The PDK used here is IHP SG13G2 with a modified .lib file: the timing, capacitance and power values were changed, while the .lef, .gds and wire RC files are unchanged. All results below are for the modified .lib, and differ from what the original PDK gives.

### src/rtl/level_store_ctrl.sv
// level_store_ctrl
// ----------------
// Saves and restores a per-player level for the game RAM. After reset it
// zeroes one level slot per player. When game_state moves into GS_SAVE, the
// player's level is incremented and written back. When game_state moves into
// GS_LOAD, the player's slot is read into cur_level.
//
// Optional feature: define LEVEL_SATURATE_EN to make the increment stop at
// MAX_LEVEL. When the macro is not defined, the level wraps modulo 2^LEVEL_W.
//
// Ports:
//   clk          in   rising-edge system clock
//   reset        in   asynchronous, active-low reset
//   user_id      in   current player ID (4 bits)
//   game_state   in   game FSM state code (8 bits)
//   data_in      in   RAM read data, valid one cycle after address_out
//   address_out  out  RAM address (registered)
//   data_out     out  RAM write data (registered)
//   r_w          out  1 = write strobe this cycle (registered)
//   cur_level    out  current player level (registered)
//   busy         out  high whenever the controller is not idle (registered)
//   user_valid   out  combinational: user_id matches a USER_ID_MAP entry
module level_store_ctrl #(
  parameter int                     NUM_USERS   = 4,
  parameter int                     LEVEL_W     = 8,
  parameter int                     ADDR_W      = 8,
  parameter int                     BASE_ADDR   = 0,
  parameter logic [NUM_USERS*4-1:0] USER_ID_MAP = {4'b0100, 4'b1101, 4'b0011, 4'b1100},
  parameter logic [LEVEL_W-1:0]     MAX_LEVEL   = {LEVEL_W{1'b1}},
  parameter logic [7:0]             GS_SAVE     = 8'h20,
  parameter logic [7:0]             GS_LOAD     = 8'h30
) (
  input  logic               clk,
  input  logic               reset,
  input  logic [3:0]         user_id,
  input  logic [7:0]         game_state,
  input  logic [LEVEL_W-1:0] data_in,
  output logic [ADDR_W-1:0]  address_out,
  output logic [LEVEL_W-1:0] data_out,
  output logic               r_w,
  output logic [LEVEL_W-1:0] cur_level,
  output logic               busy,
  output logic               user_valid
);

  localparam int IDX_W = (NUM_USERS > 1) ? $clog2(NUM_USERS) : 1;

`ifdef LEVEL_SATURATE_EN
  localparam bit SAT_EN = 1'b1;
`else
  localparam bit SAT_EN = 1'b0;
`endif

  localparam logic [2:0] CLEAR   = 3'd0;
  localparam logic [2:0] CLR_END = 3'd1;
  localparam logic [2:0] IDLE    = 3'd2;
  localparam logic [2:0] SAVE    = 3'd3;
  localparam logic [2:0] LD_WAIT = 3'd4;
  localparam logic [2:0] LD_CAP  = 3'd5;

  localparam logic [IDX_W-1:0] LAST_IDX = IDX_W'(NUM_USERS - 1);

  logic [2:0]         state_q, state_d;
  logic [IDX_W-1:0]   idx_q, idx_d;
  logic [7:0]         prev_gs_q, prev_gs_d;
  logic [ADDR_W-1:0]  address_out_q, address_out_d;
  logic [LEVEL_W-1:0] data_out_q, data_out_d;
  logic               r_w_q, r_w_d;
  logic [LEVEL_W-1:0] cur_level_q, cur_level_d;
  logic               busy_q, busy_d;

  logic               hit_s;
  logic [IDX_W-1:0]   slot_s;
  logic [ADDR_W-1:0]  slot_addr_s;
  logic [LEVEL_W-1:0] next_level_s;
  logic               save_evt_s;
  logic               load_evt_s;

  // Slot lookup. The loop scans downward, so the lowest matching entry is the
  // one that remains.
  always_comb begin
    hit_s  = 1'b0;
    slot_s = '0;
    for (int i = NUM_USERS - 1; i >= 0; i--) begin
      hit_s  = hit_s | (USER_ID_MAP[4*i +: 4] == user_id);
      slot_s = (USER_ID_MAP[4*i +: 4] == user_id) ? IDX_W'(i) : slot_s;
    end
  end

  // Slot address, next level value, and edge-detected save/load events.
  always_comb begin
    slot_addr_s  = ADDR_W'(BASE_ADDR) + ADDR_W'(slot_s);
    // MAX_LEVEL only takes effect when SAT_EN is set.
    next_level_s = (SAT_EN && (cur_level_q >= MAX_LEVEL)) ? MAX_LEVEL
                                                          : cur_level_q + LEVEL_W'(1);
    save_evt_s   = (game_state == GS_SAVE) && (prev_gs_q != GS_SAVE) && hit_s;
    load_evt_s   = (game_state == GS_LOAD) && (prev_gs_q != GS_LOAD) && hit_s;
  end

  // Next-state and next-output logic for the controller FSM.
  always_comb begin
    state_d       = state_q;
    idx_d         = idx_q;
    prev_gs_d     = game_state;
    address_out_d = address_out_q;
    data_out_d    = data_out_q;
    r_w_d         = r_w_q;
    cur_level_d   = cur_level_q;
    case (state_q)
      CLEAR: begin
        address_out_d = ADDR_W'(BASE_ADDR) + ADDR_W'(idx_q);
        data_out_d    = '0;
        r_w_d         = 1'b1;
        if (idx_q == LAST_IDX) begin
          state_d = CLR_END;
        end else begin
          idx_d = idx_q + IDX_W'(1);
        end
      end
      CLR_END: begin
        r_w_d   = 1'b0;
        state_d = IDLE;
      end
      IDLE: begin
        r_w_d = 1'b0;
        if (save_evt_s) begin
          cur_level_d   = next_level_s;
          data_out_d    = next_level_s;
          address_out_d = slot_addr_s;
          r_w_d         = 1'b1;
          state_d       = SAVE;
        end else if (load_evt_s) begin
          // The address is latched here, so a later change of user_id has no effect.
          address_out_d = slot_addr_s;
          r_w_d         = 1'b0;
          state_d       = LD_WAIT;
        end else begin
          state_d = IDLE;
        end
      end
      SAVE: begin
        r_w_d   = 1'b0;
        state_d = IDLE;
      end
      LD_WAIT: begin
        r_w_d   = 1'b0;
        state_d = LD_CAP;
      end
      LD_CAP: begin
        r_w_d       = 1'b0;
        cur_level_d = data_in;
        state_d     = IDLE;
      end
      default: begin
        r_w_d   = 1'b0;
        state_d = IDLE;
      end
    endcase
    busy_d = (state_d != IDLE);
  end

  // State and output registers. Reset restarts the clear sweep.
  always_ff @(posedge clk or negedge reset) begin
    if (!reset) begin
      state_q       <= CLEAR;
      idx_q         <= '0;
      prev_gs_q     <= 8'h00;
      address_out_q <= '0;
      data_out_q    <= '0;
      r_w_q         <= 1'b0;
      cur_level_q   <= '0;
      busy_q        <= 1'b1;
    end else begin
      state_q       <= state_d;
      idx_q         <= idx_d;
      prev_gs_q     <= prev_gs_d;
      address_out_q <= address_out_d;
      data_out_q    <= data_out_d;
      r_w_q         <= r_w_d;
      cur_level_q   <= cur_level_d;
      busy_q        <= busy_d;
    end
  end

  assign address_out = address_out_q;
  assign data_out    = data_out_q;
  assign r_w         = r_w_q;
  assign cur_level   = cur_level_q;
  assign busy        = busy_q;
  assign user_valid  = hit_s;

endmodule

### config.mk
export PLATFORM = ihp-sg13g2
export DESIGN_NAME = level_store_ctrl
export DESIGN_NICKNAME = d
export VERILOG_FILES = /design/src/rtl/level_store_ctrl.sv
export SDC_FILE = /design/constraint.sdc
export NUM_CORES = 1
export LEC_CHECK = 0
export ABC_AREA = 1
export BUFFER_PORTS_ARGS = -buffer_cell sg13g2_buf_2
export CORE_MARGIN = 20
export CORE_UTILIZATION = 54
export CTS_BUF_LIST = sg13g2_buf_4 sg13g2_buf_8
export DETAILED_ROUTE_END_ITERATION = 8
export LIB_FILES = /design/modified/sg13g2_stdcell_typ_1p20V_25C.lib
export PLACE_DENSITY = 0.83
export SKIP_CTS_REPAIR_TIMING = 1
export SYNTH_ARGS = -nofsm -noshare
export SYNTH_HDL_FRONTEND = slang
export SYNTH_SLANG_ARGS = --single-unit
### constraint.sdc
create_clock -name clk -period 1.7 [get_ports clk]
set_clock_uncertainty 0.05 [all_clocks]
set_input_delay 0.17 -clock clk [delete_from_list [all_inputs] [get_ports clk]]
set_output_delay 0.17 -clock clk [all_outputs]
set_load 0.05 [all_outputs]
### ihp-sg13g2_excerpts/config.mk
# Some lines of ihp-sg13g2/config.mk
# A value set with ?= is a default, which the design's own settings replace.
export DONT_USE_CELLS += \
sg13g2_lgcp_1 \
sg13g2_sighold \
sg13g2_slgcp_1 \
sg13g2_dfrbp_2
export CORE_MARGIN ?= 17.5
export PLACE_DENSITY ?= 0.65
export MIN_ROUTING_LAYER    ?= Metal2
export MAX_ROUTING_LAYER    ?= Metal5
### ihp-sg13g2_excerpts/tech.lef
# Some lines of ihp-sg13g2/lef/sg13g2_tech.lef
LAYER Metal1
  TYPE ROUTING ;
  DIRECTION HORIZONTAL ;
  PITCH 0.42 ;
  WIDTH 0.16 ;
END Metal1
LAYER Metal2
  TYPE ROUTING ;
  DIRECTION VERTICAL ;
  PITCH 0.48 ;
  WIDTH 0.20 ;
END Metal2
LAYER Metal3
  TYPE ROUTING ;
  DIRECTION HORIZONTAL ;
  PITCH 0.42 ;
  WIDTH 0.20 ;
END Metal3
LAYER Metal4
  TYPE ROUTING ;
  DIRECTION VERTICAL ;
  PITCH 0.48 ;
  WIDTH 0.20 ;
END Metal4
LAYER Metal5
  TYPE ROUTING ;
  DIRECTION HORIZONTAL ;
  PITCH 0.42 ;
  WIDTH 0.20 ;
END Metal5
# Some lines of ihp-sg13g2/lef/sg13g2_stdcell.lef
SITE CoreSite
  CLASS CORE ;
  SIZE 0.48 BY 3.78 ;
END CoreSite
### ihp-sg13g2_excerpts/setRC.tcl
# Some lines of ihp-sg13g2/setRC.tcl
# Resistance in kohm and capacitance in pF, per um of wire. Final timing uses extracted values instead.
set_layer_rc -layer Metal2 -resistance 2.53519E-03 -capacitance 1.69121E-04
set_layer_rc -layer Metal3 -resistance 1.54329E-03 -capacitance 1.82832E-04
set_layer_rc -layer Metal4 -resistance 6.31424E-04 -capacitance 1.66454E-04
set_layer_rc -layer Metal5 -resistance 6.84051E-04 -capacitance 8.57431E-05
set_wire_rc -signal -resistance 2.07259E-03 -capacitance 1.73072E-04
set_wire_rc -clock -resistance 2.48603E-03 -capacitance 1.44812E-04
### ihp-sg13g2_excerpts/modified/cells.lib
/* Modified .lib (not the original IHP SG13G2 values) */
/* An excerpt, not the whole library; the values are the modified ones that the flow read. Cells:
   for some kinds of gate, the type with the most instances after synthesis of the first run. It
   also covers part of the worst setup path after layout of the first run. Some of that path's arcs
   have their delay table, with only the index points near the path's slews and loads. The other
   tables are samples, cut to their first index points. Everything else is left out. */
/* /design/modified/sg13g2_stdcell_typ_1p20V_25C.lib (modified) */
library (sg13g2_stdcell_typ_1p20V_25C) {
  delay_model : table_lookup;
  capacitive_load_unit (1,pf);
  leakage_power_unit : "1pW";
  time_unit : "1ns";
  voltage_unit : "1V";
  nom_voltage : 1.2;
  power_lut_template (POWER_7x7ds1) {
    variable_1 : input_transition_time;
    variable_2 : total_output_net_capacitance;
  }
  lu_table_template (TIMING_DELAY_7x7ds1) {
    variable_1 : input_net_transition;
    variable_2 : total_output_net_capacitance;
  }
  power_lut_template (passive_POWER_7x1ds1) {
    variable_1 : input_transition_time;
  }
  cell (sg13g2_a21oi_1) {
    area : 9.072;
    cell_leakage_power : 92.7264;
    pin (Y) {
      direction : "output";
      function : "!((A1*A2)+B1)";
      timing () {
        related_pin : "A1";
        timing_sense : negative_unate;
        timing_type : combinational;
        cell_rise (TIMING_DELAY_7x7ds1) {
          index_1 ("0.0186, 0.0966, 0.174");
          index_2 ("0.001, 0.0234");
          values ( \
            "0.0637979, 0.243036", \
            "0.098801, 0.28718", \
            "0.117962, 0.324295" \
          );
        }
      }
    }
    pin (A1) {
      direction : "input";
      capacitance : 0.00213988;
    }
    pin (A2) {
      direction : "input";
      capacitance : 0.00216514;
    }
    pin (B1) {
      direction : "input";
      capacitance : 0.00204359;
    }
  }
  cell (sg13g2_and2_1) {
    area : 9.072;
    cell_leakage_power : 214.672;
    pin (X) {
      direction : "output";
      function : "(A*B)";
      timing () {
        related_pin : "A";
        timing_sense : positive_unate;
        timing_type : combinational;
        cell_rise (TIMING_DELAY_7x7ds1) {
          index_1 ("0.0186, 0.0966");
          index_2 ("0.001, 0.0234");
          values ( \
            "0.0656345, 0.133731", \
            "0.0975023, 0.166563" \
          );
        }
      }
    }
    pin (A) {
      direction : "input";
      capacitance : 0.00221203;
    }
    pin (B) {
      direction : "input";
      capacitance : 0.00220642;
    }
  }
  cell (sg13g2_buf_1) {
    area : 7.2576;
    cell_leakage_power : 152.237;
    pin (X) {
      direction : "output";
      function : "A";
      timing () {
        related_pin : "A";
        timing_sense : positive_unate;
        timing_type : combinational;
        cell_fall (TIMING_DELAY_7x7ds1) {
          index_1 ("0.0186, 0.0966");
          index_2 ("0.001, 0.0234");
          values ( \
            "0.0532253, 0.10897", \
            "0.0863361, 0.143557" \
          );
        }
      }
    }
    pin (A) {
      direction : "input";
      capacitance : 0.00165227;
    }
  }
  cell (sg13g2_dfrbpq_1) {
    area : 48.9888;
    cell_leakage_power : 387.992;
    pin (Q) {
      direction : "output";
      function : "IQ";
      timing () {
        related_pin : "CLK";
        timing_sense : non_unate;
        timing_type : rising_edge;
        cell_fall (TIMING_DELAY_7x7ds1) {
          index_1 ("0.0186, 0.0966, 0.174");
          index_2 ("0.001, 0.0234, 0.039");
          values ( \
            "0.220628, 0.299039, 0.348535", \
            "0.274408, 0.353, 0.402692", \
            "0.310563, 0.389113, 0.438751" \
          );
        }
      }
    }
    pin (CLK) {
      direction : "input";
      capacitance : 0.00240962;
      internal_power () {
        rise_power (passive_POWER_7x1ds1) {
          index_1 ("0.0186, 0.0966");
          values ( \
            "0.00784323, 0.00756895" \
          );
        }
      }
    }
    pin (D) {
      direction : "input";
      capacitance : 0.00123507;
    }
    pin (RESET_B) {
      direction : "input";
      capacitance : 0.00442539;
    }
    ff (IQ,IQN) {
      clear : "RESET_B'";
      clocked_on : "CLK";
      next_state : "D";
    }
  }
  cell (sg13g2_inv_1) {
    area : 5.4432;
    cell_leakage_power : 76.2339;
    pin (Y) {
      direction : "output";
      function : "!(A)";
    }
    pin (A) {
      direction : "input";
      capacitance : 0.00260938;
    }
  }
  cell (sg13g2_inv_2) {
    area : 7.2576;
    pin (Y) {
      direction : "output";
      function : "!(A)";
      timing () {
        related_pin : "A";
        timing_sense : negative_unate;
        timing_type : combinational;
        cell_rise (TIMING_DELAY_7x7ds1) {
          index_1 ("0.0186, 0.0966");
          index_2 ("0.001, 0.0468");
          values ( \
            "0.0223523, 0.105378", \
            "0.0420794, 0.158395" \
          );
        }
      }
    }
    pin (A) {
      direction : "input";
      capacitance : 0.00516414;
    }
  }
  cell (sg13g2_nand2_1) {
    area : 7.2576;
    cell_leakage_power : 77.1833;
    pin (Y) {
      direction : "output";
      function : "!(A*B)";
      internal_power () {
        related_pin : "B";
        rise_power (POWER_7x7ds1) {
          index_1 ("0.0186, 0.0966, 0.174");
          index_2 ("0.001, 0.0234");
          values ( \
            "0.00149616, 0.00160932", \
            "0.00137915, 0.00150491", \
            "0.00146838, 0.00145761" \
          );
        }
      }
    }
    pin (A) {
      direction : "input";
      capacitance : 0.00213559;
    }
    pin (B) {
      direction : "input";
      capacitance : 0.00220381;
    }
  }
  cell (sg13g2_nand2_2) {
    area : 10.8864;
    pin (Y) {
      direction : "output";
      function : "!(A*B)";
      timing () {
        related_pin : "B";
        timing_sense : negative_unate;
        timing_type : combinational;
        cell_fall (TIMING_DELAY_7x7ds1) {
          index_1 ("0.0186, 0.0966");
          index_2 ("0.001, 0.0468");
          values ( \
            "0.0402478, 0.159822", \
            "0.0688266, 0.204184" \
          );
        }
      }
    }
    pin (A) {
      direction : "input";
      capacitance : 0.0041378;
    }
    pin (B) {
      direction : "input";
      capacitance : 0.00422772;
    }
  }
  cell (sg13g2_nor2_1) {
    area : 7.2576;
    cell_leakage_power : 61.3634;
    pin (Y) {
      direction : "output";
      function : "!(A+B)";
    }
    pin (A) {
      direction : "input";
      capacitance : 0.00307109;
    }
    pin (B) {
      direction : "input";
      capacitance : 0.00294825;
    }
  }
  cell (sg13g2_nor3_2) {
    area : 16.3296;
    pin (Y) {
      direction : "output";
      function : "!(A+B+C)";
      timing () {
        related_pin : "A";
        timing_sense : negative_unate;
        timing_type : combinational;
        cell_rise (TIMING_DELAY_7x7ds1) {
          index_1 ("0.0186, 0.0966");
          index_2 ("0.001, 0.0468");
          values ( \
            "0.0781988, 0.307455", \
            "0.106277, 0.338096" \
          );
        }
      }
    }
    pin (A) {
      direction : "input";
      capacitance : 0.00581729;
    }
    pin (B) {
      direction : "input";
      capacitance : 0.00580932;
    }
    pin (C) {
      direction : "input";
      capacitance : 0.00562757;
    }
  }
  cell (sg13g2_o21ai_1) {
    area : 9.072;
    cell_leakage_power : 189.96;
    pin (Y) {
      direction : "output";
      function : "!((A1+A2)*B1)";
      timing () {
        related_pin : "A1";
        timing_sense : negative_unate;
        timing_type : combinational;
        cell_rise (TIMING_DELAY_7x7ds1) {
          index_1 ("0.0186, 0.0966");
          index_2 ("0.001, 0.0234");
          values ( \
            "0.0655047, 0.219154", \
            "0.0934413, 0.250911" \
          );
        }
      }
      internal_power () {
        related_pin : "B1";
        rise_power (POWER_7x7ds1) {
          index_1 ("0.0186, 0.0966");
          index_2 ("0.001, 0.0234");
          values ( \
            "0.00117378, 0.00152972", \
            "0.00106748, 0.00136613" \
          );
        }
      }
    }
    pin (A1) {
      direction : "input";
      capacitance : 0.00286582;
    }
    pin (A2) {
      direction : "input";
      capacitance : 0.00283951;
    }
    pin (B1) {
      direction : "input";
      capacitance : 0.00272819;
    }
  }
  cell (sg13g2_or2_1) {
    area : 9.072;
    cell_leakage_power : 99.9586;
    pin (X) {
      direction : "output";
      function : "(A+B)";
      timing () {
        related_pin : "A";
        timing_sense : positive_unate;
        timing_type : combinational;
        cell_rise (TIMING_DELAY_7x7ds1) {
          index_1 ("0.0186, 0.0966");
          index_2 ("0.001, 0.0234, 0.039");
          values ( \
            "0.047348, 0.102766, 0.13925", \
            "0.0785655, 0.134424, 0.170952" \
          );
        }
      }
    }
    pin (A) {
      direction : "input";
      capacitance : 0.00167875;
    }
    pin (B) {
      direction : "input";
      capacitance : 0.00156204;
    }
  }
  cell (sg13g2_tielo) {
    area : 7.2576;
    cell_leakage_power : 69.4176;
    pin (L_LO) {
      direction : "output";
      function : "0";
    }
  }
  cell (sg13g2_xnor2_1) {
    area : 14.5152;
    cell_leakage_power : 225.93;
    pin (Y) {
      direction : "output";
      function : "!(A^B)";
      timing () {
        related_pin : "A";
        timing_sense : non_unate;
        timing_type : combinational;
        cell_rise (TIMING_DELAY_7x7ds1) {
          index_1 ("0.0186, 0.0966");
          index_2 ("0.001, 0.0234");
          values ( \
            "0.0511323, 0.17523", \
            "0.0770215, 0.205468" \
          );
        }
      }
    }
    pin (A) {
      direction : "input";
      capacitance : 0.00545314;
    }
    pin (B) {
      direction : "input";
      capacitance : 0.00493566;
    }
  }
}
The following results are with the modified .lib, not the original.
-- Word-level counts from Yosys, hierarchy flattened
Index checks and enable logic that the tools add are counted.
Widths: inputs -> output; s select.
- register bits: 39
- logic and storage cells: 56
- input bits: 22
- muxes and demuxes: 16
- add/subtract/negate cells: 2
- bitwise logic cells: 4
- equal/unequal tests: 15
- reduce and logical (&&, ||, !) cells: 11
- operators with widths (operator ; count):
    $pmux 8 s2 ; 3
    $mux 8 ; 3
    $eq 8x6->1 const B ; 2
    $ne 8x6->1 const B ; 2
    $mux 3 ; 3
    $pmux 3 s3 ; 1
    $add 8x1->8 const B ; 1
    $eq 4x4->1 const A ; 2
    $mux 2 ; 4
    $reduce_and 2->1 ; 4
    $eq 3x3->1 const B ; 2
    $eq 2x4->1 const A ; 1
    $eq 3x4->1 const A ; 1
    $logic_and 1x1->1 ; 4
    $reduce_bool 2->1 ; 2
    $eq 3x2->1 const B ; 1
    $logic_not 3->1 ; 1
    $ne 3x2->1 const B ; 1
    $ne 3x3->1 const B ; 1
    $or 1x1->1 ; 3
    $add 2x1->2 const B ; 1
    $eq 2x2->1 const B ; 1
    $ne 2x2->1 const B ; 1
    $pmux 1 s2 ; 1
    other kinds (2) ; 2

-- Depth between registers and ports, before layout
Gate-level depths: netlist of the first run.
- depth in word-level cells: 9
- gate-level depth with buffers: 10
- mapped depth without buffers: 10

-- Worst setup path after synthesis of the first run
Ideal clock, no wire load.
- kind: in2reg
- from: input port user_id[2]
- to: register data_out_q[6], in the netlist data_out[6]
- slack: 170 ps
- stages on the path: 10
- data arrival time: 1296 ps
- path through: inv_1 -> nor2_1 -> nand2_1 -> nand3_1 -> nand2_1 -> nor2_2 -> nor2b_2 -> buf_4 -> nand2_1 -> o21ai_1
- cells in the longest elaborated chain, start to end: 7
- elaborated cells between the ends (all ways): 10
- those cells by class: eq/ne (5); bitwise (3); reduce/logical (2)
- RTL lines (element ; RTL line ; RTL):
    start: declaration ; 35 ; input logic [3:0] user_id,
    $eq 3x4->1 or $eq 4x4->1 (tied branches) ; 85 ; hit_s = hit_s | (USER_ID_MAP[4*i +: 4] == user_id);
    $or 1x1->1 (2 in a row) ; 85 ;
    $or 1x1->1 * ; 85 ;
    named net user_valid ; 43 ; output logic user_valid
    $logic_and 1x1->1 * ; 96 ; save_evt_s = (game_state == GS_SAVE) && (prev_gs_q != GS_SAVE) && hit_s;
    $ne 2x2->1 (no source line) * ; - ;
    $reduce_and 2->1 (no source line) * ; - ;
    end signal: assignment ; 178 ; data_out_q <= data_out_d;
    end: declaration ; 67 ; logic [LEVEL_W-1:0] data_out_q, data_out_d;
Mark *: on every way through the listed nets, which the timed path passes. The rest lies on a longest branch.
A chain may end at the register's enable or synchronous reset.

-- Worst setup path in the final report of the first run
- from: register state_q[0]
- to: register cur_level_q[2], in the netlist cur_level[2]
- cells in the longest elaborated chain, start to end: 3
- elaborated cells between the ends (all ways): 6
- those cells by class: eq/ne (3); mux (1); reduce/logical (2)
- RTL lines (element ; RTL line ; RTL):
    start: declaration ; 63 ; logic [2:0] state_q, state_d;
    start signal: assignment ; 174 ; state_q <= state_d;
    $eq 3x2->1 or $eq 3x3->1 (tied branches) ; 109 ; case (state_q)
    $ne 2x2->1 (no source line) or $reduce_bool 2->1 (tied branches) ; - ;
    $reduce_and 2->1 (no source line) ; - ;
    end signal: assignment ; 180 ; cur_level_q <= cur_level_d;
    end: declaration ; 69 ; logic [LEVEL_W-1:0] cur_level_q, cur_level_d;
Several ways; a longest one is shown, not always the timed one.

-- Cells and area after synthesis of the first run, for the excerpt's cell types
- cells by type (cell type ; count ; area of all instances (µm²)):
    nand2_1 ; 37 ; 268.5
    dfrbpq_1 ; 33 ; 1616.6
    o21ai_1 ; 22 ; 199.6
    nor2_1 ; 18 ; 130.6
    inv_1 ; 16 ; 87.1
    a21oi_1 ; 7 ; 63.5
    buf_1 ; 7 ; 50.8
    and2_1 ; 6 ; 54.4
    xnor2_1 ; 3 ; 43.5
    inv_2 ; 3 ; 21.8
    nand2_2 ; 2 ; 21.8
    nor3_2 ; 1 ; 16.3
    or2_1 ; 1 ; 9.1
    tielo ; 1 ; 7.3
    types not in the excerpt (10) ; 34 ; 350.1
    total ; 191 ; 2941.1

-- Worst setup path after layout of the first run, arc by arc
Loads are pin plus wire capacitance. Wire resistance can move a delay away from a plain table lookup.
- kind: reg2reg
- clock arrival at the launching flip-flop: 0.2050 ns
- arc by arc (cell type ; pins ; edges ; input wire delay (ns) ; input transition (ns) ; fanout ; output load (pF) ; arc delay (ns)):
    dfrbpq_1 ; CLK->Q ; rise->fall ; 0.0000 ; 0.0425 ; 3 ; 0.0182 ; 0.2974
    nor3_2 ; A->Y ; fall->rise ; 0.0001 ; 0.0912 ; 6 ; 0.0225 ; 0.2130
    nand2_2 ; A->Y ; rise->fall ; 0.0001 ; 0.1930 ; 3 ; 0.0143 ; 0.1272
    inv_2 ; A->Y ; fall->rise ; 0.0001 ; 0.0950 ; 1 ; 0.0054 ; 0.0528
    nand2_2 ; B->Y ; rise->fall ; 0.0000 ; 0.0406 ; 2 ; 0.0112 ; 0.0760
    nor2_2 ; A->Y ; fall->rise ; 0.0001 ; 0.0673 ; 5 ; 0.0278 ; 0.1545
    nor2_2 ; B->Y ; rise->fall ; 0.0006 ; 0.1491 ; 6 ; 0.0213 ; 0.1107
    buf_1 ; A->X ; fall->fall ; 0.0002 ; 0.0793 ; 6 ; 0.0197 ; 0.1263
    o21ai_1 ; A1->Y ; fall->rise ; 0.0002 ; 0.0705 ; 1 ; 0.0021 ; 0.0916
- data arrival time: 1.4560 ns
- data required time: 1.6746 ns
- slack: 0.2186 ns

The following results are with the modified .lib, not the original.
==> out/metrics.json, run 1 <==
{
  "detailed_routing": {
    "drt_first_pass_iters": 4,
    "finalWirelength_mm": 5.15,
    "routedWlPerCell_um": 20.1,
    "remaining_drc_errors": 0,
    "ant_nets": 0,
    "vias": 1309,
    "drt_iter0_markers": 65,
    "vias_per_cell": 5.11
  },
  "floorplan": {
    "core_region_area_mm2": 0.00500,
    "die_span_in_y_um": 114,
    "fp-row-count": 18,
    "horizontal_extent_of_the_die_um": 114,
    "ios": 49,
    "initial_standard_cell_utilization_of_the_core_pct": 58.9,
    "num_tap_cells": 0,
    "total_die_area_mm2": 0.0130
  },
  "yosys": {
    "syn_area_mm2": 0.00294,
    "synth.avg_cell_area_um2": 15.4,
    "synth_seq_area_share_pct": 55.0,
    "synth_warnings": 1,
    "ff_latch_count_synth": 33,
    "netlist-cell-type-count": 24,
    "netlist_instances": 191
  },
  "cells_and_area": {
    "area_added_between_synthesis_and_finish_pct": 19.9,
    "finish.net_count": 273,
    "layout-drive-gt1-share_pct": 23.4,
    "post-route-util_pct": 70.6,
    "antenna_cells": 0
  },
  "worst_setup_path": {
    "critical_path_endpoint_category": "flop",
    "critical_path.startpoint_type": "flop",
    "timing.critical_path.required_ps": 1670,
    "timing.critical_path.arrival_ps": 1460,
    "timing.critical_path.fanout_max": 6,
    "setup.worst_path.class": "flop to flop"
  },
  "worst_hold_path": {
    "hold_path.class": "input pin to flop"
  },
  "clock_network": {
    "clk-insertion-delay-late_ps": 210,
    "cts_max_level": 3,
    "cts_tree": "built",
    "clock_path_buffers": 2,
    "cts-buffers-inserted": 9,
    "cts_sinks": 33,
    "clk_transition_reported_paths_ps": 40,
    "clock-root-buffer": "sg13g2_buf_4"
  },
  "global_routing": {
    "pin_count_of_the_biggest_net_entering_global_routing": 9,
    "antenna_found_initial": 0,
    "grt_use_total_pct": 5.90,
    "globalRoute.totalOverflow": 0,
    "number_of_global_route_vias_before_repair": 1387,
    "first_pass_grt_wire_length_mm": 8.19
  },
  "placement": {
    "port_buffers": 42,
    "place.detailed.hpwl_mm": 4.23,
    "gpl.final_weighted_congestion": 0.525
  },
  "outcome": {
    "outcome": "complete, no violations"
  },
  "timing": {
    "drv_fanout": 0,
    "min_period_over_period_pct": 87.1,
    "timing.final.setup_violations": 0,
    "slew_headroom_pct": 88.8,
    "tightestPinTransition_ps": 280,
    "finalMaxSlewViolations": 0,
    "setup-tns-final_ps": 0,
    "grt_setup_unrepaired": "no",
    "min_period_ps": 1480,
    "clock.fmax_mhz": 675,
    "hold_viol": 0
  },
  "power": {
    "power_leakage_nw": 128,
    "max-vdd-ir-drop_uv": 4860,
    "power_per_cell_area_mw_per_mm2": 457
  },
  "flow_run": {
    "max_cap_violations": 0
  }
}
worst max-delay path: stages, from the launching register on:
cell and delay [ps]:
sg13g2_dfrbpq_1 300, sg13g2_nor3_2 210, sg13g2_nand2_2 130, sg13g2_inv_2 50
sg13g2_nand2_2 80, sg13g2_nor2_2 150, sg13g2_nor2_2 110, sg13g2_buf_1 130
sg13g2_o21ai_1 90
metrics by stage:
stage               instances  area, um2  power (W)  setup slack, ps  hold WS [ps]
global placement          240       3360    0.00122              288           234
global route              256       3530    0.00169             75.9          2.59
CTS                       256       3530    0.00162              211          17.1
floorplan                 196       2980    0.00110              170           166
finish                    256       3530    0.00161              219          23.4
detailed placement        240       3360    0.00123              227           234
cells in the final DEF (no fill, tap or decap), types with 6 or more instances in the layout:
cell type        synthesis  layout
sg13g2_a21oi_1           7       7
sg13g2_and2_1            6       6
sg13g2_buf_1             7      11
sg13g2_buf_2             0      42
sg13g2_buf_4             2       9
sg13g2_dfrbpq_1         33      33
sg13g2_inv_1            16      23
sg13g2_nand2_1          37      37
sg13g2_nand3_1          11      11
sg13g2_nor2_1           18      18
sg13g2_nor3_1            8       8
sg13g2_o21ai_1          22      22
sg13g2_tielo             1       6
state kept, by name, indices dropped and copies added (netlist names):
| register | count |
|---|---|
| address_out | 2 |
| busy | 1 |
| cur_level | 8 |
| data_out | 8 |
| idx_q | 2 |
| prev_gs_q | 8 |
| r_w | 1 |
| state_q | 3 |
path summary, 6_finish.rpt:
kind | slack [ps] | depth (start not counted) | to | startpoint
worst min-delay path | 20 | 1 | prev_gs_q[7] | game_state[7]
worst max register to register | 220 | 8 | cur_level[2] | state_q[0]
worst max-delay path | 220 | 8 | cur_level[2] | state_q[0]
min in group asynchronous | 160 | 1 | cur_level[2] | reset
max in group asynchronous | 950 | 3 | address_out[1] | reset
worst min register to register | 330 | 2 | data_out[1] | data_out[1]
cell usage after synthesis (all sizes together):
cell type	n	area [um2]
inv	19	109
and2	6	54.4
a21oi	7	63.5
a22oi	1	10.8
nor2	20	152
dfrbpq	33	1620
a21o	1	12.7
nor2b	5	49.0
buf	9	79.8
nand4	1	10.9
tielo	1	7.26
xnor2	3	43.5
or2	1	9.07
nor3	9	88.9
nand2	39	290
o21ai	22	200
nand3	11	99.8
xor2	3	43.5
kinds of logic (layout without fill, tap and decap cells):
| logic type | after synthesis | count (layout) | synth area share (%) |
|---|---|---|---|
| AOI/OAI and AO/OA | 31 | 31 | 9.75 |
| xor gates and xnor gates | 6 | 6 | 2.96 |
| buffers and inverters | 28 | 88 | 6.42 |
| DFF | 33 | 33 | 55.0 |
| other | 1 | 6 | 0.247 |
| and+or+nand+nor | 92 | 92 | 25.7 |
area by class of cell:
type | count | area [um2]
clock buffer | 9 | 131
clock inverter | 7 | 38.1
fill | 241 | 1470
inverter | 19 | 109
multi-input combinational | 129 | 1130
sequential | 33 | 1620
tie | 6 | 43.5
timing repair buffer | 53 | 461
report_power, final:
group	total (W)	internal, W	switching (W)
registers	0.000873	0.000842	0.0000313
clock network	0.000400	0.000233	0.000167
logic	0.000339	0.0000987	0.000240
metal layers:
layer / GRT usage [%] / vias up / wire length, um
Metal2: 14.6 / 545 / 2810
Metal3: 9.61 / 14 / 2280
Metal5: 0 / - / 0
Metal1: - / 750 / -
Metal4: 0 / 0 / 52
(Power assumes the default switching activity.)
==> run 2, diff against run 1 <==
Settings changed: REMOVE_ABC_BUFFERS set to 1.
The following results are with the modified .lib, not the original.
==> out/metrics.json, run 2 (synthesis gave the netlist of run 1 again) <==
{
  "clock_network": {
    "clk_transition_reported_paths": {"value": 40, "unit": "ps", "change": "about the same"},
    "cts_max_level": {"value": 3, "change": "unchanged"},
    "cts-buffers-inserted": {"value": 9, "change": "unchanged"},
    "clock-root-buffer": "sg13g2_buf_4",
    "cts_tree": "built",
    "cts_sinks": {"value": 33, "change": "unchanged"},
    "clk-insertion-delay-late": {"value": 210, "unit": "ps", "change": "about the same"},
    "clock_path_buffers": {"value": 2, "change": "unchanged"}
  },
  "timing": {
    "timing.final.setup_violations": {"value": 0, "change": "unchanged"},
    "min_period_over_period": {"value": 91.4, "unit": "%", "change": "+4.2 points"},
    "tightestPinTransition": {"value": 343, "unit": "ps", "change": "+63.1 ps"},
    "clock.fmax": {"value": 644, "unit": "MHz", "change": "-4.6%"},
    "setup-tns-final": {"value": 0, "unit": "ps", "change": "unchanged"},
    "min_period": {"value": 1550, "unit": "ps", "change": "+71.6 ps"},
    "hold_viol": {"value": 0, "change": "unchanged"},
    "finalMaxSlewViolations": {"value": 0, "change": "unchanged"},
    "slew_headroom": {"value": 86.3, "unit": "%", "change": "-2.5 points"},
    "grt_setup_unrepaired": "no",
    "drv_fanout": {"value": 0, "change": "unchanged"}
  },
  "worst_setup_path": {
    "timing.critical_path.required": {"value": 1670, "unit": "ps", "change": "about the same"},
    "critical_path.startpoint_type": "input pin",
    "crit_path_cell_trace": "dlygate4sd3_1 -> buf_2 -> nor2_1 -> nand3_1 -> nor2_1 -> nand2_2 -> nor2_2 -> nor2b_2 -> buf_1 -> o21ai_1",
    "worstRegToRegCells": {"value": 9, "change": "+1"},
    "r2r_start": "state_q[1]",
    "timing.critical_path.fanout_max": {"value": 8, "change": "+2"},
    "timing.critical_path.arrival": {"value": 1520, "unit": "ps", "change": "+60 ps"},
    "critPathMaxStageDelay": {"value": 360, "unit": "ps", "change": "+60 ps"},
    "critical_path.reg2reg.endpoint": "data_out[1]",
    "critical_path_endpoint_category": "flop",
    "setup.worst_path.class": "input pin to flop",
    "critical-path-top-cell-by-count": "sg13g2_nor2_1",
    "cpMaxStageDelayCell": "sg13g2_dlygate4sd3_1",
    "r2r_setup_slack": {"value": 220, "unit": "ps", "change": "about the same"}
  },
  "detailed_routing": {
    "remaining_drc_errors": {"value": 0, "change": "unchanged"},
    "vias_per_cell": {"value": 5.11, "change": "about the same"},
    "vias": {"value": 1324, "change": "+1.1%"},
    "finalWirelength": {"value": 5.25, "unit": "mm", "change": "+2.0%"},
    "ant_nets": {"value": 0, "change": "unchanged"},
    "routedWlPerCell": {"value": 20.3, "unit": "um", "change": "+0.84%"},
    "drt_first_pass_iters": {"value": 4, "change": "unchanged"},
    "drt_iter0_markers": {"value": 52, "change": "-20%"}
  },
  "global_routing": {
    "globalRoute.totalOverflow": {"value": 0, "change": "unchanged"},
    "antenna_found_initial": {"value": 0, "change": "unchanged"},
    "groute.layer.metal3.usage": {"value": 10.1, "unit": "%", "change": "+0.48 points"},
    "grt_use_total": {"value": 6.08, "unit": "%", "change": "+0.17 points"},
    "first_pass_grt_wire_length": {"value": 8.33, "unit": "mm", "change": "+1.7%"},
    "grt.metal2_usage": {"value": 14.8, "unit": "%", "change": "+0.15 points"},
    "globalRoute.busiestLayer": "Metal2",
    "pin_count_of_the_biggest_net_entering_global_routing": {"value": 9, "change": "unchanged"},
    "number_of_global_route_vias_before_repair": {"value": 1430, "change": "+3.1%"},
    "grt_util_metal4": {"value": 0, "unit": "%", "change": "unchanged"}
  },
  "placement": {
    "gpl.final_weighted_congestion": {"value": 0.517, "change": "-1.5%"},
    "detailed_place.area": {"value": 0.00336, "unit": "mm2", "change": "unchanged"},
    "port_buffers": {"value": 42, "change": "unchanged"},
    "place.detailed.hpwl": {"value": 4.30, "unit": "mm", "change": "+1.8%"}
  },
  "outcome": {
    "outcome": "complete, no violations"
  },
  "power": {
    "max-vdd-ir-drop": {"value": 2360, "unit": "uV", "change": "-51%"},
    "power_per_cell_area": {"value": 451, "unit": "mW/mm2", "change": "-1.3%"},
    "total_power": {"value": 0.00161, "unit": "W", "change": "about the same"},
    "power_leakage": {"value": 120, "unit": "nW", "change": "-6.5%"}
  },
  "cells_and_area": {
    "area_added_between_synthesis_and_finish_pct": 21.6,
    "finish.net_count": {"value": 276, "change": "+1.1%"},
    "commonest_non_fill_non_tap_cells_in_the_layout": "42 x sg13g2_buf_2, 37 x sg13g2_nand2_1, 33 x sg13g2_dfrbpq_1, 23 x sg13g2_inv_1, 22 x sg13g2_o21ai_1",
    "fillCellCount": {"value": 256, "change": "+6.2%"},
    "layout-drive-gt1-share": {"value": 23.2, "unit": "%", "change": "-0.27 points"},
    "antenna_cells": {"value": 0, "change": "unchanged"},
    "final_common_cell": "sg13g2_buf_2",
    "finalInstanceArea": {"value": 0.00358, "unit": "mm2", "change": "+1.4%"}
  },
  "floorplan": {
    "initial_standard_cell_utilization_of_the_core": {"value": 58.9, "unit": "%", "change": "unchanged"},
    "total_die_area": {"value": 0.0130, "unit": "mm2", "change": "unchanged"},
    "die_span_in_y": {"value": 114, "unit": "um", "change": "unchanged"},
    "fp-row-count": {"value": 18, "change": "unchanged"},
    "num_tap_cells": {"value": 0, "change": "unchanged"},
    "horizontal_extent_of_the_die": {"value": 114, "unit": "um", "change": "unchanged"},
    "core_region_area": {"value": 0.00500, "unit": "mm2", "change": "unchanged"},
    "ios": {"value": 49, "change": "unchanged"}
  },
  "worst_hold_path": {
    "hold_path.startpoint": "game_state[1]",
    "hold_path_end": "prev_gs_q[1]",
    "whs_path_depth": {"value": 1, "change": "unchanged"},
    "hold_path.class": "input pin to flop"
  },
  "flow_run": {
    "max_cap_violations": {"value": 0, "change": "unchanged"}
  }
}
## run 2: cell count changes in the layout (fill, tap and decap cells not counted)
cell / previous run / this run
sg13g2_dlygate4sd3_1: 0 / 3
## run 2: through the flow
stage	setup slack, ps	hold slack, ps	utilization, %	cells
after floorplan	127	166	-	187
after global placement	310	235	67.2	240
after detailed placement	247	235	67.2	240
after CTS	214	12.0	70.6	256
after global routing	35.9	0.629	71.6	259
final	147	21.1	71.6	259
## run 2: how the worst max path moves through the flow
| stage | start | to | depth (start not counted) |
|---|---|---|---|
| finish | game_state[0] | data_out[1] | 10 |
| global route | game_state[0] | data_out[1] | 10 |
| floorplan | user_id[2] | cur_level[6] | 10 |
| global placement | state_q[1] | data_out[2] | 9 |
| CTS | state_q[1] | data_out[1] | 9 |
| detailed placement | state_q[1] | data_out[1] | 9 |
## run 2: report_power, final
part / internal, W / switching (W) / total (W)
Clock: 0.000233 / 0.000164 / 0.000397
Sequential: 0.000842 / 0.0000300 / 0.000872
Combinational: 0.000103 / 0.000242 / 0.000345
Total: 0.00118 / 0.000436 / 0.00161
## run 2: worst max-delay path, delay by kind of cell
family          cells  cell delay (ps)
compound gates      1              110
simple gates        6              670
buf+inv             3              580
## run 2: metal layers
| layer | part of all wire, % | wire (um) |
|---|---|---|
| Metal2 | 53 | 2780 |
| Metal3 | 46 | 2430 |
| Metal4 | 0.65 | 34 |
| Metal5 | 0 | 0 |
## run 2: area by class of cell
cell class | count | area (um2) | share of cell area (%)
Clock inverter | 7 | 38.1 | 1.07
Multi-Input combinational cell | 129 | 1130 | 31.6
Sequential cell | 33 | 1620 | 45.2
Clock buffer | 9 | 131 | 3.65
Inverter | 19 | 109 | 3.04
Timing Repair Buffer | 56 | 510 | 14.3
Tie cell | 6 | 43.5 | 1.22
==> run 3, diff against run 2 <==
Settings changed: ABC_AREA 1 to not set, BUFFER_PORTS_ARGS -buffer_cell sg13g2_buf_2 to -buffer_cell sg13g2_buf_1, PLACE_DENSITY 0.83 to 0.82.
The following results are with the modified .lib, not the original.
==> out/metrics.json, run 3 <==
{
  "floorplan": {
    "initial_standard_cell_utilization_of_the_core": {"value": 57.1, "unit": "%", "change": "-1.7 points"},
    "fp-row-count": {"value": 19, "change": "+1"},
    "total_die_area": {"value": 0.0134, "unit": "mm2", "change": "+3.3%"},
    "core_region_area": {"value": 0.00541, "unit": "mm2", "change": "+8.3%"},
    "num_tap_cells": {"value": 0, "change": "unchanged"},
    "horizontal_extent_of_the_die": {"value": 116, "unit": "um", "change": "+1.6%"},
    "ios": {"value": 49, "change": "unchanged"},
    "die_span_in_y": {"value": 116, "unit": "um", "change": "+1.6%"}
  },
  "worst_hold_path": {
    "whs_path_depth": {"value": 1, "change": "unchanged"},
    "hold_path_end": "prev_gs_q[7]",
    "hold_path.startpoint": "game_state[7]",
    "hold_path.class": "input pin to flop"
  },
  "timing": {
    "min_period": {"value": 1580, "unit": "ps", "change": "+29.5 ps"},
    "min_period_over_period": {"value": 93.1, "unit": "%", "change": "+1.7 points"},
    "slew_headroom": {"value": 89.5, "unit": "%", "change": "+3.2 points"},
    "clock.fmax": {"value": 632, "unit": "MHz", "change": "-1.9%"},
    "finalMaxSlewViolations": {"value": 0, "change": "unchanged"},
    "timing.final.setup_violations": {"value": 0, "change": "unchanged"},
    "drv_fanout": {"value": 0, "change": "unchanged"},
    "grt_setup_unrepaired": "no",
    "worst_hold_slack": {"value": 30.1, "unit": "ps", "change": "+8.94 ps"},
    "worst_slack": {"value": 117, "unit": "ps", "change": "-29.5 ps"},
    "tightestPinTransition": {"value": 263, "unit": "ps", "change": "-79.8 ps"},
    "hold_viol": {"value": 0, "change": "unchanged"},
    "setup-tns-final": {"value": 0, "unit": "ps", "change": "unchanged"}
  },
  "detailed_routing": {
    "vias_per_cell": {"value": 5.45, "change": "+6.7%"},
    "finalWirelength": {"value": 5.68, "unit": "mm", "change": "+8.2%"},
    "drt_first_pass_iters": {"value": 4, "change": "unchanged"},
    "routedWlPerCell": {"value": 23.3, "unit": "um", "change": "+15%"},
    "drt_iter0_markers": {"value": 68, "change": "+31%"},
    "remaining_drc_errors": {"value": 0, "change": "unchanged"},
    "ant_nets": {"value": 0, "change": "unchanged"},
    "vias": {"value": 1331, "change": "+0.53%"}
  },
  "global_routing": {
    "number_of_global_route_vias_before_repair": {"value": 1382, "change": "-3.4%"},
    "grt_use_total": {"value": 6.26, "unit": "%", "change": "+0.19 points"},
    "first_pass_grt_wire_length": {"value": 9.01, "unit": "mm", "change": "+8.2%"},
    "pin_count_of_the_biggest_net_entering_global_routing": {"value": 9, "change": "unchanged"},
    "antenna_found_initial": {"value": 0, "change": "unchanged"},
    "globalRoute.totalOverflow": {"value": 0, "change": "unchanged"}
  },
  "worst_setup_path": {
    "critical_path_endpoint_category": "flop",
    "timing.critical_path.arrival": {"value": 1580, "unit": "ps", "change": "+60 ps"},
    "critical_path.startpoint_type": "flop",
    "timing.critical_path.required": {"value": 1700, "unit": "ps", "change": "+30 ps"},
    "r2r_setup_slack": {"value": 120, "unit": "ps", "change": "-100 ps"},
    "timing.critical_path.fanout_max": {"value": 8, "change": "unchanged"},
    "worstRegToRegCells": {"value": 7, "change": "-2"},
    "critical_path.reg2reg.endpoint": "cur_level[7]",
    "setup.worst_path.class": "flop to flop",
    "r2r_start": "prev_gs_q[2]"
  },
  "yosys": {
    "synth.avg_cell_area": {"value": 18.0, "unit": "um2", "change": "+17%"},
    "synth_compound_gate_area_share": {"value": 7.69, "unit": "%", "change": "-2.1 points"},
    "post-synth-top-count-cell": "sg13g2_dfrbpq_1",
    "synth_warnings": {"value": 1, "change": "unchanged"},
    "yosys.area_share.simple": {"value": 19.5, "unit": "%", "change": "-6.1 points"},
    "synth_mux_area_share": {"value": 8.86, "unit": "%", "change": "+8.9 points"},
    "largest_family_of_logic_cells_by_synthesized_area": "simple AND/OR/NAND/NOR gates",
    "synth_common_cells": "33 x sg13g2_dfrbpq_1, 15 x sg13g2_nor2_1, 14 x sg13g2_mux2_1",
    "netlist-cell-type-count": {"value": 31, "change": "+29%"},
    "ff_latch_count_synth": {"value": 33, "change": "unchanged"},
    "yosys-top-cells-area": "sg13g2_dfrbpq_1 52%, sg13g2_mux2_1 8.2%, sg13g2_xnor2_1 4.2%, sg13g2_nor2_1 3.5%, sg13g2_o21ai_1 2.9%",
    "synthXorXnorAreaFrac": {"value": 4.23, "unit": "%", "change": "+1.3 points"},
    "synth_largest_type_area_fraction": {"value": 52.3, "unit": "%", "change": "-2.7 points"},
    "synth_seq_area_share": {"value": 52.3, "unit": "%", "change": "-2.7 points"},
    "synth_largest_area_cell": "sg13g2_dfrbpq_1",
    "syn_area": {"value": 0.00309, "unit": "mm2", "change": "+5.1%"},
    "netlist_instances": {"value": 172, "change": "-9.9%"},
    "synthFlopType": "sg13g2_dfrbpq_1"
  },
  "cells_and_area": {
    "instances_no_fill": {"value": 244, "change": "-5.8%"},
    "commonest_non_fill_non_tap_cells_in_the_layout": "57 x sg13g2_buf_1, 33 x sg13g2_dfrbpq_1, 20 x sg13g2_inv_1, 15 x sg13g2_nor2_1, 14 x sg13g2_mux2_1",
    "antenna_cells": {"value": 0, "change": "unchanged"},
    "finish.net_count": {"value": 261, "change": "-5.4%"},
    "ff_latch_area": {"value": 0.00162, "unit": "mm2", "change": "unchanged"},
    "multi_input_area": {"value": 0.00125, "unit": "mm2", "change": "+10%"},
    "layout-drive-gt1-share": {"value": 6.97, "unit": "%", "change": "-16 points"},
    "fillCellCount": {"value": 274, "change": "+7.0%"},
    "area_added_between_synthesis_and_finish_pct": 19.1,
    "final_common_cell": "sg13g2_buf_1"
  },
  "flow_run": {
    "max_cap_violations": {"value": 0, "change": "unchanged"}
  },
  "power": {
    "power_per_cell_area": {"value": 432, "unit": "mW/mm2", "change": "-4.2%"},
    "power_leakage": {"value": 145, "unit": "nW", "change": "+21%"},
    "max-vdd-ir-drop": {"value": 3500, "unit": "uV", "change": "+48%"}
  },
  "outcome": {
    "outcome": "complete, no violations"
  },
  "clock_network": {
    "clk-insertion-delay-late": {"value": 220, "unit": "ps", "change": "about the same"},
    "clock-root-buffer": "sg13g2_buf_4",
    "cts_sinks": {"value": 33, "change": "unchanged"},
    "cts-buffers-inserted": {"value": 9, "change": "unchanged"},
    "clk_transition_reported_paths": {"value": 40, "unit": "ps", "change": "about the same"},
    "clock_path_buffers": {"value": 2, "change": "unchanged"},
    "cts_max_level": {"value": 3, "change": "unchanged"},
    "cts_tree": "built"
  },
  "placement": {
    "port_buffers": {"value": 42, "change": "unchanged"},
    "place.detailed.hpwl": {"value": 4.39, "unit": "mm", "change": "+2.0%"},
    "gpl.final_weighted_congestion": {"value": 0.556, "change": "+7.6%"},
    "place.detailed.instances": {"value": 221, "change": "-7.9%"},
    "pre_cts_ws": {"value": 44.9, "unit": "ps", "change": "-202 ps"}
  }
}
[run 3: cell types whose count changed after synthesis, moves of 5 or more]
cell	previous run	this run
sg13g2_nand2_1	37	8
sg13g2_nand3_1	11	6
sg13g2_xnor2_1	3	9
sg13g2_mux2_1	0	14
sg13g2_o21ai_1	22	10
sg13g2_nand4_1	1	6
sg13g2_nor3_1	8	3
sg13g2_nand2b_1	0	7
[run 3: worst max-delay path by stage]
stage,start,to,slack (ps),cells past startpoint
after detailed placement,prev_gs_q[2],cur_level[5],40,7
final,prev_gs_q[2],cur_level[7],120,7
after global routing,prev_gs_q[2],cur_level[5],8,7
after CTS,prev_gs_q[2],cur_level[5],-5,7
after floorplan,user_id[1],cur_level[3],-420,5
after global placement,prev_gs_q[2],cur_level[6],130,7
[run 3: report_power, final]
group | switching, W | internal, W
clock network | 0.000176 | 0.000233
registers | 0.0000337 | 0.000828
logic | 0.000226 | 0.0000941
total | 0.000436 | 0.00116
[run 3: cell type report]
cell class	instances	area share (%)
clock inverter	7	1.03
multi-input combinational	111	33.9
sequential	33	43.9
tie	6	1.18
clock buffer	9	3.55
timing repair buffer	65	14.5
inverter	13	1.92
[run 3: kinds of logic (layout without fill, tap and decap cells)]
logic type,Yosys count,after routing
simple gates,64,64
mux,15,15
flops,33,33
other cells,1,6
compound gates,23,23
buf+inv,27,94
xor+xnor,9,9
[run 3: layer usage]
layer	part of all wire (%)	routed length, um	GRT usage, %	vias to the layer above
Metal3	45	2560	9.88	24
Metal5	0	0	0	-
Metal4	2.7	155	0	0
Metal1	-	-	-	739
Metal2	52	2970	16.0	568
[run 3: worst max-delay path: stages (launching register included)]
cell	delay, ps
sg13g2_dfrbpq_1	250
sg13g2_nor4_2	190
sg13g2_nand4_1	170
sg13g2_nand4_1	100
sg13g2_buf_4	130
sg13g2_buf_1	120
sg13g2_mux2_1	230
sg13g2_a21o_1	170
[run 3: stage by stage]
step	total power, W	utilization (%)	instance area, um2
floorplan	0.00108	-	2980
global placement	0.00118	62.8	3400
detailed placement	0.00119	62.8	3400
CTS	0.00160	65.9	3570
global route	0.00168	68.0	3680
finish	0.00159	68.0	3680
